### config.mk
export PLATFORM = asap7
export DESIGN_NAME = pwm_multi_flat
export DESIGN_NICKNAME = d
export VERILOG_FILES = /design/src/rtl/pwm_multi_if.sv /design/src/rtl/pwm_multi.sv /design/src/flat_wrapper.sv
export SDC_FILE = /design/constraint.sdc
export NUM_CORES = 1
export LEC_CHECK = 0
export BUFFER_PORTS_ARGS = -buffer_cell BUFx3_ASAP7_75t_R
export CORE_MARGIN = 2.5
export CORE_UTILIZATION = 42
export CORNER = TC
export CTS_CLUSTER_DIAMETER = 15
export DETAILED_ROUTE_END_ITERATION = 6
export SYNTH_ARGS = -nofsm -noshare
export SYNTH_HDL_FRONTEND = slang
export SYNTH_SLANG_ARGS = --single-unit
### constraint.sdc
# times in ps, capacitances in fF
create_clock -name clk -period 840 [get_ports clk]
set_input_delay 0 -clock clk [delete_from_list [all_inputs] [get_ports clk]]
set_output_delay 0 -clock clk [all_outputs]
set_load 5 [all_outputs]
### src/rtl/pwm_multi_if.sv
// rtl/pwm_multi_if.sv - register-side and pin-side signal bundle for pwm_multi
//
// The center signal and its modport entries exist only when PWM_MULTI_CENTER_EN
// is defined.
interface pwm_multi_if #(
    parameter int CHANNELS = 4,
    parameter int WIDTH    = 16
);
    logic                      en;
    logic [WIDTH-1:0]          top;
    logic [CHANNELS*WIDTH-1:0] duty;
    logic [CHANNELS-1:0]       wr_en;
`ifdef PWM_MULTI_CENTER_EN
    logic                      center;
`endif
    logic [CHANNELS-1:0]       out;
    logic                      period_start;

`ifdef PWM_MULTI_CENTER_EN
    modport master (
        output en, top, duty, wr_en, center,
        input  out, period_start
    );
    modport slave (
        input  en, top, duty, wr_en, center,
        output out, period_start
    );
`else
    modport master (
        output en, top, duty, wr_en,
        input  out, period_start
    );
    modport slave (
        input  en, top, duty, wr_en,
        output out, period_start
    );
`endif
endinterface

### src/rtl/pwm_multi.sv
// rtl/pwm_multi.sv - multi-channel phase-aligned PWM, optional center mode via PWM_MULTI_CENTER_EN
//
// One shared counter drives all channels. Duty values go through a shadow
// register and are copied into the active compare register only on the wrap
// edge, so a period in flight never sees a partial update. A write landing on
// the wrap edge itself bypasses the shadow and is used immediately.
module pwm_multi #(
    parameter int CHANNELS = 4,
    parameter int WIDTH    = 16
) (
    input logic        clk,
    input logic        rst,
    pwm_multi_if.slave bus
);
    localparam logic [WIDTH-1:0] ONE = {{(WIDTH-1){1'b0}}, 1'b1};

    logic [WIDTH-1:0]    ctr_q, ctr_d;
    logic [WIDTH-1:0]    shadow_q [CHANNELS];
    logic [WIDTH-1:0]    shadow_d [CHANNELS];
    logic [WIDTH-1:0]    active_q [CHANNELS];
    logic [WIDTH-1:0]    active_d [CHANNELS];
    logic [CHANNELS-1:0] out_q, out_d;
    logic                ps_q, ps_d;

    // Counter value the next enabled edge would load; a wrap is any edge whose
    // next counter value is zero, in both counting modes.
    logic [WIDTH-1:0]    ctr_next;
    logic                wrap;

`ifdef PWM_MULTI_CENTER_EN
    // dir_q: 0 = counting up, 1 = counting down.
    // center_q: mode in force for the current period, latched at each wrap.
    logic                dir_q, dir_d;
    logic                dir_next;
    logic                center_q, center_d;
`endif

    // Counter stepping for the mode in force this period
    always_comb begin
        ctr_next = '0;
`ifdef PWM_MULTI_CENTER_EN
        dir_next = 1'b0;
        if (center_q) begin
            if (bus.top == '0) begin
                ctr_next = '0;
                dir_next = 1'b0;
            end else if (!dir_q) begin
                // Turn around at top, or immediately if top dropped below ctr
                if (ctr_q >= bus.top) begin
                    ctr_next = ctr_q - ONE;
                    dir_next = 1'b1;
                end else begin
                    ctr_next = ctr_q + ONE;
                    dir_next = 1'b0;
                end
            end else if (ctr_q == '0) begin
                // Down at zero cannot follow a wrap; recover by heading up
                ctr_next = ONE;
                dir_next = 1'b0;
            end else begin
                ctr_next = ctr_q - ONE;
                dir_next = 1'b1;
            end
        end else
`endif
        begin
            if (ctr_q >= bus.top) begin
                ctr_next = '0;
            end else begin
                ctr_next = ctr_q + ONE;
            end
        end
    end

    assign wrap = (ctr_next == '0);

    // Next-state for shadow/active registers, counter, compare outputs and strobe
    always_comb begin
        ctr_d = ctr_q;
        out_d = out_q;
        ps_d  = 1'b0;
`ifdef PWM_MULTI_CENTER_EN
        dir_d    = dir_q;
        center_d = center_q;
`endif
        for (int i = 0; i < CHANNELS; i++) begin
            shadow_d[i] = shadow_q[i];
            active_d[i] = active_q[i];
            if (bus.wr_en[i]) begin
                shadow_d[i] = bus.duty[i*WIDTH +: WIDTH];
            end
        end

        if (bus.en) begin
            ctr_d = ctr_next;
            ps_d  = wrap;
            for (int i = 0; i < CHANNELS; i++) begin
                out_d[i] = (active_q[i] > ctr_q);
            end
            if (wrap) begin
                // shadow_d already carries a same-edge write, giving the bypass
                for (int i = 0; i < CHANNELS; i++) begin
                    active_d[i] = shadow_d[i];
                end
`ifdef PWM_MULTI_CENTER_EN
                dir_d    = 1'b0;
                center_d = bus.center;
`endif
            end else begin
`ifdef PWM_MULTI_CENTER_EN
                dir_d = dir_next;
`endif
            end
        end
    end

    // State registers with synchronous reset
    always_ff @(posedge clk) begin
        if (rst) begin
            ctr_q <= '0;
            out_q <= '0;
            ps_q  <= 1'b0;
            for (int i = 0; i < CHANNELS; i++) begin
                shadow_q[i] <= '0;
                active_q[i] <= '0;
            end
`ifdef PWM_MULTI_CENTER_EN
            dir_q    <= 1'b0;
            center_q <= 1'b0;
`endif
        end else begin
            ctr_q <= ctr_d;
            out_q <= out_d;
            ps_q  <= ps_d;
            for (int i = 0; i < CHANNELS; i++) begin
                shadow_q[i] <= shadow_d[i];
                active_q[i] <= active_d[i];
            end
`ifdef PWM_MULTI_CENTER_EN
            dir_q    <= dir_d;
            center_q <= center_d;
`endif
        end
    end

    // Outputs come straight from flops
    assign bus.out          = out_q;
    assign bus.period_start = ps_q;
endmodule

### src/flat_wrapper.sv
// flat-port wrapper written by rule: the top's interface ports become plain ports
module pwm_multi_flat 
#(
    parameter int CHANNELS = 4,
    parameter int WIDTH    = 16
)
  (clk, rst, bus_en, bus_top, bus_duty, bus_wr_en, bus_out, bus_period_start);
  pwm_multi_if #(.CHANNELS(CHANNELS), .WIDTH(WIDTH)) bus_i ();
  input logic clk;
  input logic rst;
  input wire logic [$bits(bus_i.en)-1:0] bus_en;
  input wire logic [$bits(bus_i.top)-1:0] bus_top;
  input wire logic [$bits(bus_i.duty)-1:0] bus_duty;
  input wire logic [$bits(bus_i.wr_en)-1:0] bus_wr_en;
  output wire logic [$bits(bus_i.out)-1:0] bus_out;
  output wire logic [$bits(bus_i.period_start)-1:0] bus_period_start;
  assign bus_i.en = bus_en;
  assign bus_i.top = bus_top;
  assign bus_i.duty = bus_duty;
  assign bus_i.wr_en = bus_wr_en;
  assign bus_out = bus_i.out;
  assign bus_period_start = bus_i.period_start;
  pwm_multi #(.CHANNELS(CHANNELS), .WIDTH(WIDTH)) u_core (.clk(clk), .rst(rst), .bus(bus_i));
endmodule
After elaboration in Yosys (flattened, before gate mapping):

Memory sizes are Yosys's and may differ from the RTL's.
Index checks and enable logic that the tools add are counted.

* bits in registers: 21
* bits in latches: 0
* memory bits (writable): 128
* ROM bits: 0
* input port bits: 87
* memories kept: 2

Memories
* u_core.active_q: words 4, bits a word 16, rd ports 4, clocked after memory_dff 0, write ports 4, line pwm_multi.sv:20 `logic [WIDTH-1:0] active_q [CHANNELS];`
* u_core.shadow_q: words 4, bits a word 16, rd ports 4, clocked after memory_dff 0, write ports 4, line pwm_multi.sv:18 `logic [WIDTH-1:0] shadow_q [CHANNELS];`

* add/subtract/negate cells: 1
* $mul: 0
* divide/modulo/power cells: 0
* magnitude comparators: 5
* equality and inequality tests: 0
* shift operators: 0
* muxes and demuxes: 18
* bitwise logic cells: 9
* reduce and logical (&&, ||, !) cells: 2

Operators with widths (number)
* 2-to-1 mux 16 bit: 13
* 2-to-1 mux 64 bit: 2
* greater-than comparator 16 bit: 4
* adder 16 x 1 -> 16 bit (second input constant): 1
* >= comparator 16 bit: 1
* zero test 16 bit: 1
* OR 1 bit: 8
* 2-to-1 mux 1 bit: 3
* OR reduction 2 bit: 1
* NOT 1 bit: 1

Depth between registers and ports, before layout:

Gate-level depths: netlist of run 1.

* depth in word-level cells: 6
* depth in mapped cells: 10
* mapped depth without buffers: 6

Least setup slack after synthesis of run 1:

OpenSTA, ideal clock, no wires.

* path type: register -> register
* from: reg u_core.ctr_q[5]
* to: reg u_core.ctr_q[15]
* library setup time: 20.4 ps
* data arrival time: 320.2 ps
* required time: 819.6 ps
* path slack: 499.4 ps
* cell stages (with the launch flop): 8
* clock period less this slack: 340.6 ps
* cell sequence: DFFHQNx1 -> BUFx3 -> OR5x1 -> OR4x1 -> OR3x1 -> OR5x1 -> XNOR2x1 -> NOR2x1

* longest elaborated chain between the ends: 2
* elaborated cells on any way between the ends: 3
* classes of those cells: 1 x add/sub; 1 x order compare; 1 x mux

Ends and longest elaborated chain
* start, declared: line pwm_multi.sv:17 `logic [WIDTH-1:0] ctr_q, ctr_d;`
* start signal, assigned: line pwm_multi.sv:132 `ctr_q <= ctr_d;`
* adder 16 x 1 -> 16 bit or >= comparator 16 bit (tied branches): line pwm_multi.sv:70, pwm_multi.sv:67
* 2-to-1 mux 16 bit *: line pwm_multi.sv:67 `if (ctr_q >= bus.top) begin`

Every way passes the cells marked *; elsewhere a longest branch is shown, timed or not.
A chain may end at the register's enable or synchronous reset.

==> results of run 1 <==
==> layer usage <==
layer / global-route usage / up-vias
M7: 0 / -
M6: 0 / 0
M5: 0.0194 / 0
M4: 0.0211 / 68
M3: 0.122 / 340
M2: 0.164 / 4680
M1: - / 3543
==> tightest hold or removal path: stages <==
cell and delay, ps:
BUFx3 36, OR2x2 31, AO21x1 21, INVx1 9
==> sequential cells by signal, summed over array words and instances, names as in the netlist <==
name	count
u_core.active_q	64
u_core.bus.out	4
u_core.bus.period_start	1
u_core.ctr_q	16
u_core.shadow_q	64
==> synth_stat cells (all sizes together) <==
library cell | number | area, um2
AND2 | 10 | 0.875
AND3 | 8 | 0.700
AND4 | 22 | 2.25
AND5 | 4 | 0.467
AO21 | 69 | 6.04
AO22 | 4 | 0.525
AO221 | 7 | 1.02
AO222 | 1 | 0.175
AO32 | 3 | 0.350
AOI21 | 4 | 0.467
AOI211 | 3 | 0.525
AOI22 | 74 | 10.8
AOI221 | 4 | 0.816
BUF | 57 | 4.58
DFFHQN | 149 | 43.4
INV | 109 | 4.77
MAJ | 10 | 1.31
NAND2 | 79 | 6.91
NOR2 | 17 | 1.49
OA21 | 14 | 1.43
OA211 | 17 | 1.98
OA22 | 15 | 2.19
OA222 | 3 | 0.525
OA31 | 2 | 0.437
OAI21 | 2 | 0.233
OAI22 | 4 | 0.583
OR2 | 74 | 6.47
OR3 | 7 | 0.612
OR4 | 11 | 1.12
OR5 | 3 | 0.350
XNOR2 | 67 | 10.8
XOR2 | 1 | 0.160
==> report_power, final <==
group	total [mW]	internal [mW]	switching, mW
sequential	0.220	0.217	0.00273
combinational	0.0707	0.0406	0.0300
clock	0.229	0.142	0.0863
==> timing repair <==
action	CTS	global route
setup endpoints to repair	0	0
hold endpoints to repair	135	48
hold buffers	209	56
==> path summary, 6_finish.rpt <==
path	slack, ps	end	cells after the start	startpoint
hold / removal	1	u_core.shadow_q[3][3]$_SDFF_PP0_	4	bus_wr_en[3]
setup reg to reg	354	u_core.active_q[2][2]$_SDFFE_PP0P_	7	u_core.ctr_q[15]$_SDFFE_PP0P_
setup / recovery	354	u_core.active_q[2][2]$_SDFFE_PP0P_	7	u_core.ctr_q[15]$_SDFFE_PP0P_
hold reg to reg	53	u_core.active_q[1][1]$_SDFFE_PP0P_	1	u_core.active_q[1][1]$_SDFFE_PP0P_
==> cell type report <==
cell class	count	area (um2)
inverter	109	4.77
timing repair buffer	360	27.7
sequential	149	43.4
tap	120	3.50
fill	1397	119
clock inverter	5	0.700
multi-input combinational	539	61.6
clock buffer	26	5.60
==> metrics by stage <==
stage | hold slack, ps | cells | util | setup WS, ps
4_1_cts | -45.6 | 1252 | 0.538 | 360
2_1_floorplan | 24.1 | 854 | - | 499
3_5_place_dp | 42.2 | 1012 | 0.458 | 367
3_3_place_gp | 42.4 | 1012 | 0.458 | 369
5_1_grt | -0.748 | 1308 | 0.554 | 345
6_report | 0.982 | 1308 | 0.554 | 354
==> kinds of logic (layout without fill, tap and decap cells) <==
family,count (synthesis),after routing,synth area share
buf+inv,166,500,0.0817
fa+ha+maj,10,10,0.0115
flops,149,149,0.380
xor+xnor,68,68,0.0957
simple gates,235,235,0.186
compound gates,226,226,0.246
==> reports/results.tsv, run 1 <==
stage	metric	value	unit
cts	CTS root buffer	BUFx4	
routing	routed wl M3	1160	um
floorplanning	Starting Density	0.430	
place	GPL Wtd Cong	0.560	
routing	drt wl/cell	2.00	um
routing	Routed M4 length	184	um
critical_path	Critical Path Max Stage Delay	107	ps
critical_path	critical path, cell by cell	XNOR2x2 > OR4x1 > OR2x2 > OA22x2 > OA21x2 > BUFx6f > AOI22x1	
routing	final wirelength	2610	um
floorplanning	Row Count	60	
place	Detail Placement HPWL	1820	um
flow_run	Max Cap Violations	0	
cts	CTS tree	done	
timing	final hold vios	0	
synth	syn_nets	941	
cts	post-cts resize count	0	
synth	post-synthesis sequential area ratio	0.380	
timing	Setup violations, final	0	
cells_and_area	most frequent cells in the layout	BUFx2 (266), DFFHQNx1 (149), INVx1 (109), BUFx3 (94), NAND2x1 (79)	
timing	Final Skew	8.69	ps
synth	register bit total from synthesis	149	
cells_and_area	# diodes	0	
cells_and_area	fin area	147	um2
cells_and_area	most common cell after layout, fill and taps aside	BUFx2	
place	area post-placement	122	um2
routing	1st-iter DRT viols	307	
timing	RSZ-0062 raised after global routing	no	
cts	clock sinks	149	
routing	Routed Antenna Nets	0	
place	Port Buffers	91	
critical_path	critical path capture point type	register	
cts	Clock Latency Late Sink	87	ps
critical_path	WS Path Type	register to register	
grt	GRT Residual Overflow	0	
power	VDD IR max	0.00162	V
floorplanning	Die Ht	21.5	um
power	Leakage	146	nW
timing	setup TNS	0	ps
routing	DRC Markers	0	
floorplanning	Die X	21.5	um
cells_and_area	area grow syn2layout	28.8	%
timing	max-slew violation count	0	
cts	htree depth	4	
cells_and_area	Layout Nets	1263	
synth	Syn Std Cell Area	114	um2
cts	Post-CTS Setup Inserts	0	
timing	Min Clock Period, post-route	486	ps
grt	GRT Util Overall	0.0668	
worst_hold_path	HP Class	primary input to register	
routing	Initial DRT Pass Iterations	4	
synth	cells after synthesis	854	
power	Total Power	0.519	mW
routing	Vias	8631	
routing	Avg Vias per Cell	6.60	
synth	Avg Inst Size Synth	0.134	um2
critical_path	CP delay by family, top	compound AO/OA/AOI/OAI gates	
floorplanning	full die area	462	um2
critical_path	CP max-delay cell	DFFHQNx1	
timing	Max Fclk	2060	MHz
critical_path	crit path max fanout	37	
cts	Inserted Clock Buffers	17	
timing	fin crit share	0.579	
critical_path	CP Buf/Inv Count	1	
floorplanning	core footprint	266	um2
timing	worst-margin pin slew	239	ps
floorplanning	io pins	92	
grt	largest net degree at the start of global routing	41	
cts	CTS max path bufs	2	
routing	DRT M2 WL	1160	um
grt	global-route wire length before repair	3990	um
routing	Top Layer Used	M5	
timing	Max-Slew Margin vs Limit	0.254	
cts	Worst-path clk slew	16	ps
synth	Distinct cells, synth	35	
grt	number of global-route vias before repair	7782	
cells_and_area	fraction of layout instances using a drive strength above 1	0.507	
status	status	finished, final reports clean	
synth	Synth Warn #	1	
critical_path	startpoint types	register	
critical_path	Crit path arrival time	549	ps
critical_path	WP data required	903	ps
power	PD cells	3520	mW/mm2
Note: power is estimated with default switching activity, not from simulation.
==> inputs of run 2 (changes only) <==
Clock period 840 ps to 406 ps, I/O delays scaled along.
==> run 2 against run 1 <==
Global-route usage decreased by 0.077 points; clock skew fell by 3.2 ps; register-to-register slack worse by 330 ps; via count shrank 2.2%; highest routed layer unchanged; critical path depth unchanged; total power rose by 100%; sequential share of layout area grew 0.53 points; sequential power is 110% higher; clock-buffer cell count fell by 1; hold slack gained 2.3 ps; wire length fell by 3.9%.
==> reports/results.tsv, run 2 (synthesized netlist as in run 1, its figures left out) <==
stage	metric	value	unit
floorplanning	Die X	21.5	um
cells_and_area	final-layout fill cell count	1417	
timing	Min Clock Period, post-route	378	ps
critical_path	critical path capture point type	register	
floorplanning	full die area	462	um2
power	Net Sw Frac	0.232	
critical_path	r2r endpoint	u_core.active_q[3][15]$_SDFFE_PP0P_	
flow_run	Max Cap Violations	0	
cts	CTS root buffer	BUFx4	
worst_hold_path	HP Start	bus_duty[44]	
cts	clock sinks	149	
critical_path	CP Buf/Inv Count	1	
power	VDD IR max	0.00298	V
routing	1st-iter DRT viols	204	
routing	Vias	8437	
timing	final hold vios	0	
critical_path	most used cell, CP	AOI22x1	
routing	Avg Vias per Cell	6.64	
timing	Final Skew	5.49	ps
routing	final wirelength	2510	um
routing	Routed Antenna Nets	0	
grt	largest net degree at the start of global routing	72	
cts	Post-CTS Setup Inserts	0	
cells_and_area	utilization after layout	0.544	
floorplanning	Row Count	60	
cells_and_area	fin area	145	um2
grt	GRT Residual Overflow	0	
place	area post-placement	124	um2
place	Detail Placement HPWL	1770	um
routing	DRC Markers	0	
cts	cts hold-fix bufs	209	
critical_path	R2R setup slack	28	ps
power	Leakage	145	nW
cells_and_area	Largest regs	u_core.active_q: 64 flops, u_core.shadow_q: 64 flops, u_core.ctr_q: 16 flops	
routing	Initial DRT Pass Iterations	4	
critical_path	crit path max fanout	48	
critical_path	worst r2r path cells	7	
worst_hold_path	HP Class	primary input to register	
grt	GRT Util Overall	0.0660	
timing	worst-margin pin slew	188	ps
power	PD cells	7240	mW/mm2
routing	DRT M2 WL	1080	um
worst_hold_path	Worst Hold Endpoint	u_core.shadow_q[2][12]$_SDFF_PP0_	
grt	global-route wire length before repair	3970	um
cts	Clock Latency Late Sink	84	ps
critical_path	startpoint types	register	
cells_and_area	# diodes	0	
timing	max-slew violation count	0	
routing	drt wl/cell	1.97	um
timing	setup TNS	0	ps
critical_path	WP data required	479	ps
timing	fin crit share	0.931	
critical_path	WS Path Type	register to register	
place	Port Buffers	91	
cells_and_area	Layout Nets	1225	
critical_path	reg2reg start	u_core.ctr_q[7]$_SDFFE_PP0P_	
cells_and_area	most frequent cells in the layout	BUFx2 (212), DFFHQNx1 (149), BUFx3 (110), INVx1 (109), NAND2x1 (79)	
cells_and_area	area grow syn2layout	26.5	%
timing	Max Fclk	2650	MHz
floorplanning	Die Ht	21.5	um
cts	Worst-path clk slew	17	ps
cts	Inserted Clock Buffers	17	
grt	number of global-route vias before repair	7788	
power	Sw Pwr	0.243	mW
timing	Setup violations, final	0	
critical_path	CP delay by family, top	compound AO/OA/AOI/OAI gates	
floorplanning	core footprint	266	um2
place	pre-CTS setup slack	50.8	ps
timing	Max-Slew Margin vs Limit	0.414	
floorplanning	io pins	92	
power	Gate power share	0.133	
cells_and_area	most common cell after layout, fill and taps aside	BUFx2	
power	Clk pwr share	0.435	
cells_and_area	fraction of layout instances using a drive strength above 1	0.491	
timing	RSZ-0062 raised after global routing	no	
cts	CTS tree	done	
critical_path	Setup crit start	u_core.ctr_q[7]$_SDFFE_PP0P_	
routing	Routed M4 length	205	um
worst_hold_path	Worst Hold Depth	7	
power	Flop pwr share	0.432	
critical_path	Crit path arrival time	451	ps
critical_path	Critical Path Max Stage Delay	79	ps
routing	routed wl M3	1140	um
cts	CTS max path bufs	2	
critical_path	critical path, cell by cell	XNOR2x1 > OR5x1 > AO21x1 > AO221x1 > AOI22x1 > BUFx6f > AOI22x1	
power	Int Pwr	0.805	mW
floorplanning	Starting Density	0.430	
cts	post-cts resize count	0	
place	GPL Wtd Cong	0.550	
timing	worst setup margin	28.1	ps
status	status	finished, final reports clean	
critical_path	CP max-delay cell	DFFHQNx1	
cts	htree depth	4	
run 2: cell types whose count changed in the layout (fill, tap and decap cells not counted), sizes merged:
| cell | before | now |
|---|---|---|
| INV | 113 | 116 |
| CKINVDC | 1 | 0 |
| BUF | 386 | 347 |
run 2: power groups by stage:
stage	logic (mW)	clock network [mW]	registers (mW)
after floorplan	0.0777	0	0.466
after global placement	0.106	0	0.467
after detailed placement	0.106	0	0.467
after CTS	0.140	0.461	0.453
after global routing	0.147	0.475	0.452
final	0.139	0.456	0.453
run 2: routing by layer:
layer | vias up | track usage | share of wire
M1 | 3468 | - | -
M2 | 4543 | 0.158 | 0.43
M3 | 352 | 0.123 | 0.46
M4 | 74 | 0.0222 | 0.082
M5 | 0 | 0.0183 | 0.033
M6 | 0 | 0 | 0
M7 | - | 0 | 0
run 2: final cells by class:
class / instances / area [um2] / share of cell area
multi-input combinational: 539 / 61.6 / 0.426
sequential: 149 / 43.4 / 0.300
timing repair buffer: 322 / 25.5 / 0.176
clock buffer: 25 / 5.26 / 0.0364
inverter: 109 / 4.77 / 0.0330
tap: 120 / 3.50 / 0.0242
clock inverter: 7 / 0.612 / 0.00423
run 2: worst register-to-register path, stage delays in order (launching register included):
cell and delay [ps]:
DFFHQNx1 79, XNOR2x1 34, OR5x1 46, AO21x1 26
AO221x1 49, AOI22x1 29, BUFx6f 41, AOI22x1 62
run 2: worst max-delay path by stage:
stage / end / slack (ps) / depth (start not counted)
global route: u_core.active_q[3][15]$_SDFFE_PP0P_ / 17 / 7
global placement: u_core.active_q[3][10]$_SDFFE_PP0P_ / 54 / 7
detailed placement: u_core.active_q[3][15]$_SDFFE_PP0P_ / 51 / 7
floorplan: u_core.ctr_q[15]$_SDFFE_PP0P_ / 65 / 7
finish: u_core.active_q[3][15]$_SDFFE_PP0P_ / 28 / 7
CTS: u_core.active_q[3][15]$_SDFFE_PP0P_ / 43 / 7
run 2: metrics by stage:
step / total power [mW] / instances / hold slack, ps
after floorplan: 0.544 / 854 / 24.1
after detailed placement: 0.573 / 1029 / 43.0
after global placement: 0.573 / 1029 / 42.4
after CTS: 1.05 / 1270 / 0.171
after global routing: 1.07 / 1271 / 0.606
final: 1.05 / 1271 / 3.28
==> inputs of run 3 (changes only) <==
Settings changed: MAX_ROUTING_LAYER from default to M5.
==> run 3 against run 2 <==
Sequential share of layout area shrank 0.75 points; critical path depth is the same; die area is the same; wire length grew 1.8%; critical path type unchanged; clock skew grew 4.7 ps; the flow now finishes with violations (slew limit, setup timing); highest routed layer unchanged.
==> reports/results.tsv, run 3 (synthesized netlist as in run 1, its figures left out) <==
stage	metric	value	unit
power	Leakage	149	nW
cts	CTS max path bufs	2	
cells_and_area	final-layout fill cell count	1424	
grt	GRT Util Overall	0.0860	
power	Int Pwr	0.818	mW
status	status	complete, but fails checks	
place	GPL Wtd Cong	0.589	
worst_hold_path	HP Class	primary input to register	
cells_and_area	Layout Nets	1259	
cells_and_area	area grow syn2layout	29.8	%
critical_path	CP max-delay cell	DFFHQNx1	
floorplanning	io pins	92	
power	PD cells	7290	mW/mm2
timing	Min Clock Period, post-route	435	ps
power	Gate power share	0.134	
grt	GRT Residual Overflow	0	
routing	DRC Markers	0	
grt	global-route wire length before repair	3960	um
critical_path	crit path max fanout	71	
routing	Routed Antenna Nets	0	
cts	CTS tree	done	
timing	Final Skew	10.1	ps
timing	Setup violations, final	37	
grt	largest net degree at the start of global routing	72	
critical_path	startpoint types	register	
place	Port Buffers	91	
timing	final hold vios	0	
cells_and_area	# diodes	0	
critical_path	critical path, cell by cell	INVx1 > NAND2x1 > AO32x1 > OA22x2 > OA21x2 > BUFx24 > AND4x1	
floorplanning	Die Ht	21.5	um
power	Sw Pwr	0.265	mW
critical_path	CP delay by family, top	compound AO/OA/AOI/OAI gates	
critical_path	WP data required	477	ps
cts	clock sinks	149	
cells_and_area	most frequent cells in the layout	BUFx2 (244), DFFHQNx1 (149), BUFx3 (110), INVx1 (109), NAND2x1 (79)	
floorplanning	core footprint	266	um2
critical_path	critical path capture point type	register	
cells_and_area	Reg area	43.4	um2
cts	Clock Latency Late Sink	88	ps
critical_path	WS Path Type	register to register	
power	Net Sw Frac	0.244	
status	failing checks	slew limit, setup timing	
cells_and_area	utilization after layout	0.558	
cells_and_area	Largest regs	u_core.active_q: 64 flops, u_core.shadow_q: 64 flops, u_core.ctr_q: 16 flops	
flow_run	Max Cap Violations	0	
floorplanning	Die X	21.5	um
cts	CTS root buffer	BUFx4	
critical_path	Critical Path Max Stage Delay	69	ps
power	Flop pwr share	0.418	
power	VDD IR max	0.00316	V
cells_and_area	fraction of layout instances using a drive strength above 1	0.505	
timing	worst setup margin	-28.5	ps
routing	final wirelength	2550	um
routing	drt wl/cell	1.96	um
timing	worst-margin pin slew	332	ps
cts	Inserted Clock Buffers	17	
place	Detail Placement HPWL	1760	um
floorplanning	full die area	462	um2
cells_and_area	multi-input logic area	61.6	um2
routing	Vias	8522	
critical_path	Crit path arrival time	506	ps
cts	htree depth	4	
power	Clk pwr share	0.449	
timing	Max Fclk	2300	MHz
grt	number of global-route vias before repair	7920	
timing	max-slew violation count	19	
cts	Worst-path clk slew	19	ps
routing	Initial DRT Pass Iterations	4	
timing	RSZ-0062 raised after global routing	no	
routing	1st-iter DRT viols	164	
floorplanning	Row Count	60	
timing	setup TNS	-638	ps
critical_path	CP Buf/Inv Count	2	
routing	Avg Vias per Cell	6.53	
floorplanning	Starting Density	0.430	
timing	Max-Slew Margin vs Limit	-0.0377	
cells_and_area	most common cell after layout, fill and taps aside	BUFx2	
timing	fin crit share	1.07	
==> run 3: final cells by class <==
cell class / count / area share
well taps: 120 / 0.0236
repair buffers: 356 / 0.189
clock buffers: 23 / 0.0351
multi-input cells: 539 / 0.415
clock inverters: 9 / 0.0129
flip-flops and latches: 149 / 0.293
inverters: 109 / 0.0321
==> run 3: timing repair <==
action / CTS / global route
setup buffers: 0 / 0
resized for setup: 0 / 0
hold buffers: 215 / 29
hold endpoints to repair: 143 / 31
==> run 3: metal layers <==
layer	part of all wire	track usage	wire, um
M2	0.43	0.153	1090
M3	0.45	0.124	1150
M4	0.085	0.0270	218
M5	0.034	0.0190	86
M6	0	-	0
M7	0	-	0
==> run 3: tightest hold or removal path: stages <==
cell     delay, ps
BUFx2           15
BUFx3           16
BUFx2           17
NAND2x1          8
BUFx2           16
AO21x1          20
AOI22x1         11
==> run 3: final timing paths <==
check / depth (start not counted) / to / from / slack [ps]
worst min-delay path: 7 / u_core.active_q[0][0]$_SDFFE_PP0P_ / bus_duty[0] / 1
worst min register to register: 1 / u_core.active_q[0][15]$_SDFFE_PP0P_ / u_core.active_q[0][15]$_SDFFE_PP0P_ / 52
worst max register to register: 7 / u_core.ctr_q[6]$_SDFFE_PP0P_ / u_core.ctr_q[14]$_SDFFE_PP0P_ / -29
worst max-delay path: 7 / u_core.ctr_q[6]$_SDFFE_PP0P_ / u_core.ctr_q[14]$_SDFFE_PP0P_ / -29
==> run 3: power groups by stage <==
stage | Clock (mW) | Sequential (mW) | Combinational, mW
finish | 0.485 | 0.452 | 0.145
global route | 0.504 | 0.452 | 0.152
CTS | 0.491 | 0.452 | 0.140
detailed placement | 0 | 0.467 | 0.106
global placement | 0 | 0.467 | 0.106
floorplan | 0 | 0.466 | 0.0777
==> run 3: metrics by stage <==
step	setup slack, ps	total power, mW	hold slack [ps]	cells	area, um2
floorplan	65.4	0.544	24.1	854	114
global placement	54.5	0.573	42.3	1029	124
detailed placement	51.9	0.573	42.7	1029	124
CTS	44.2	1.08	-46.2	1276	146
global route	22.8	1.11	0.130	1305	148
finish	-28.5	1.08	1.21	1305	148
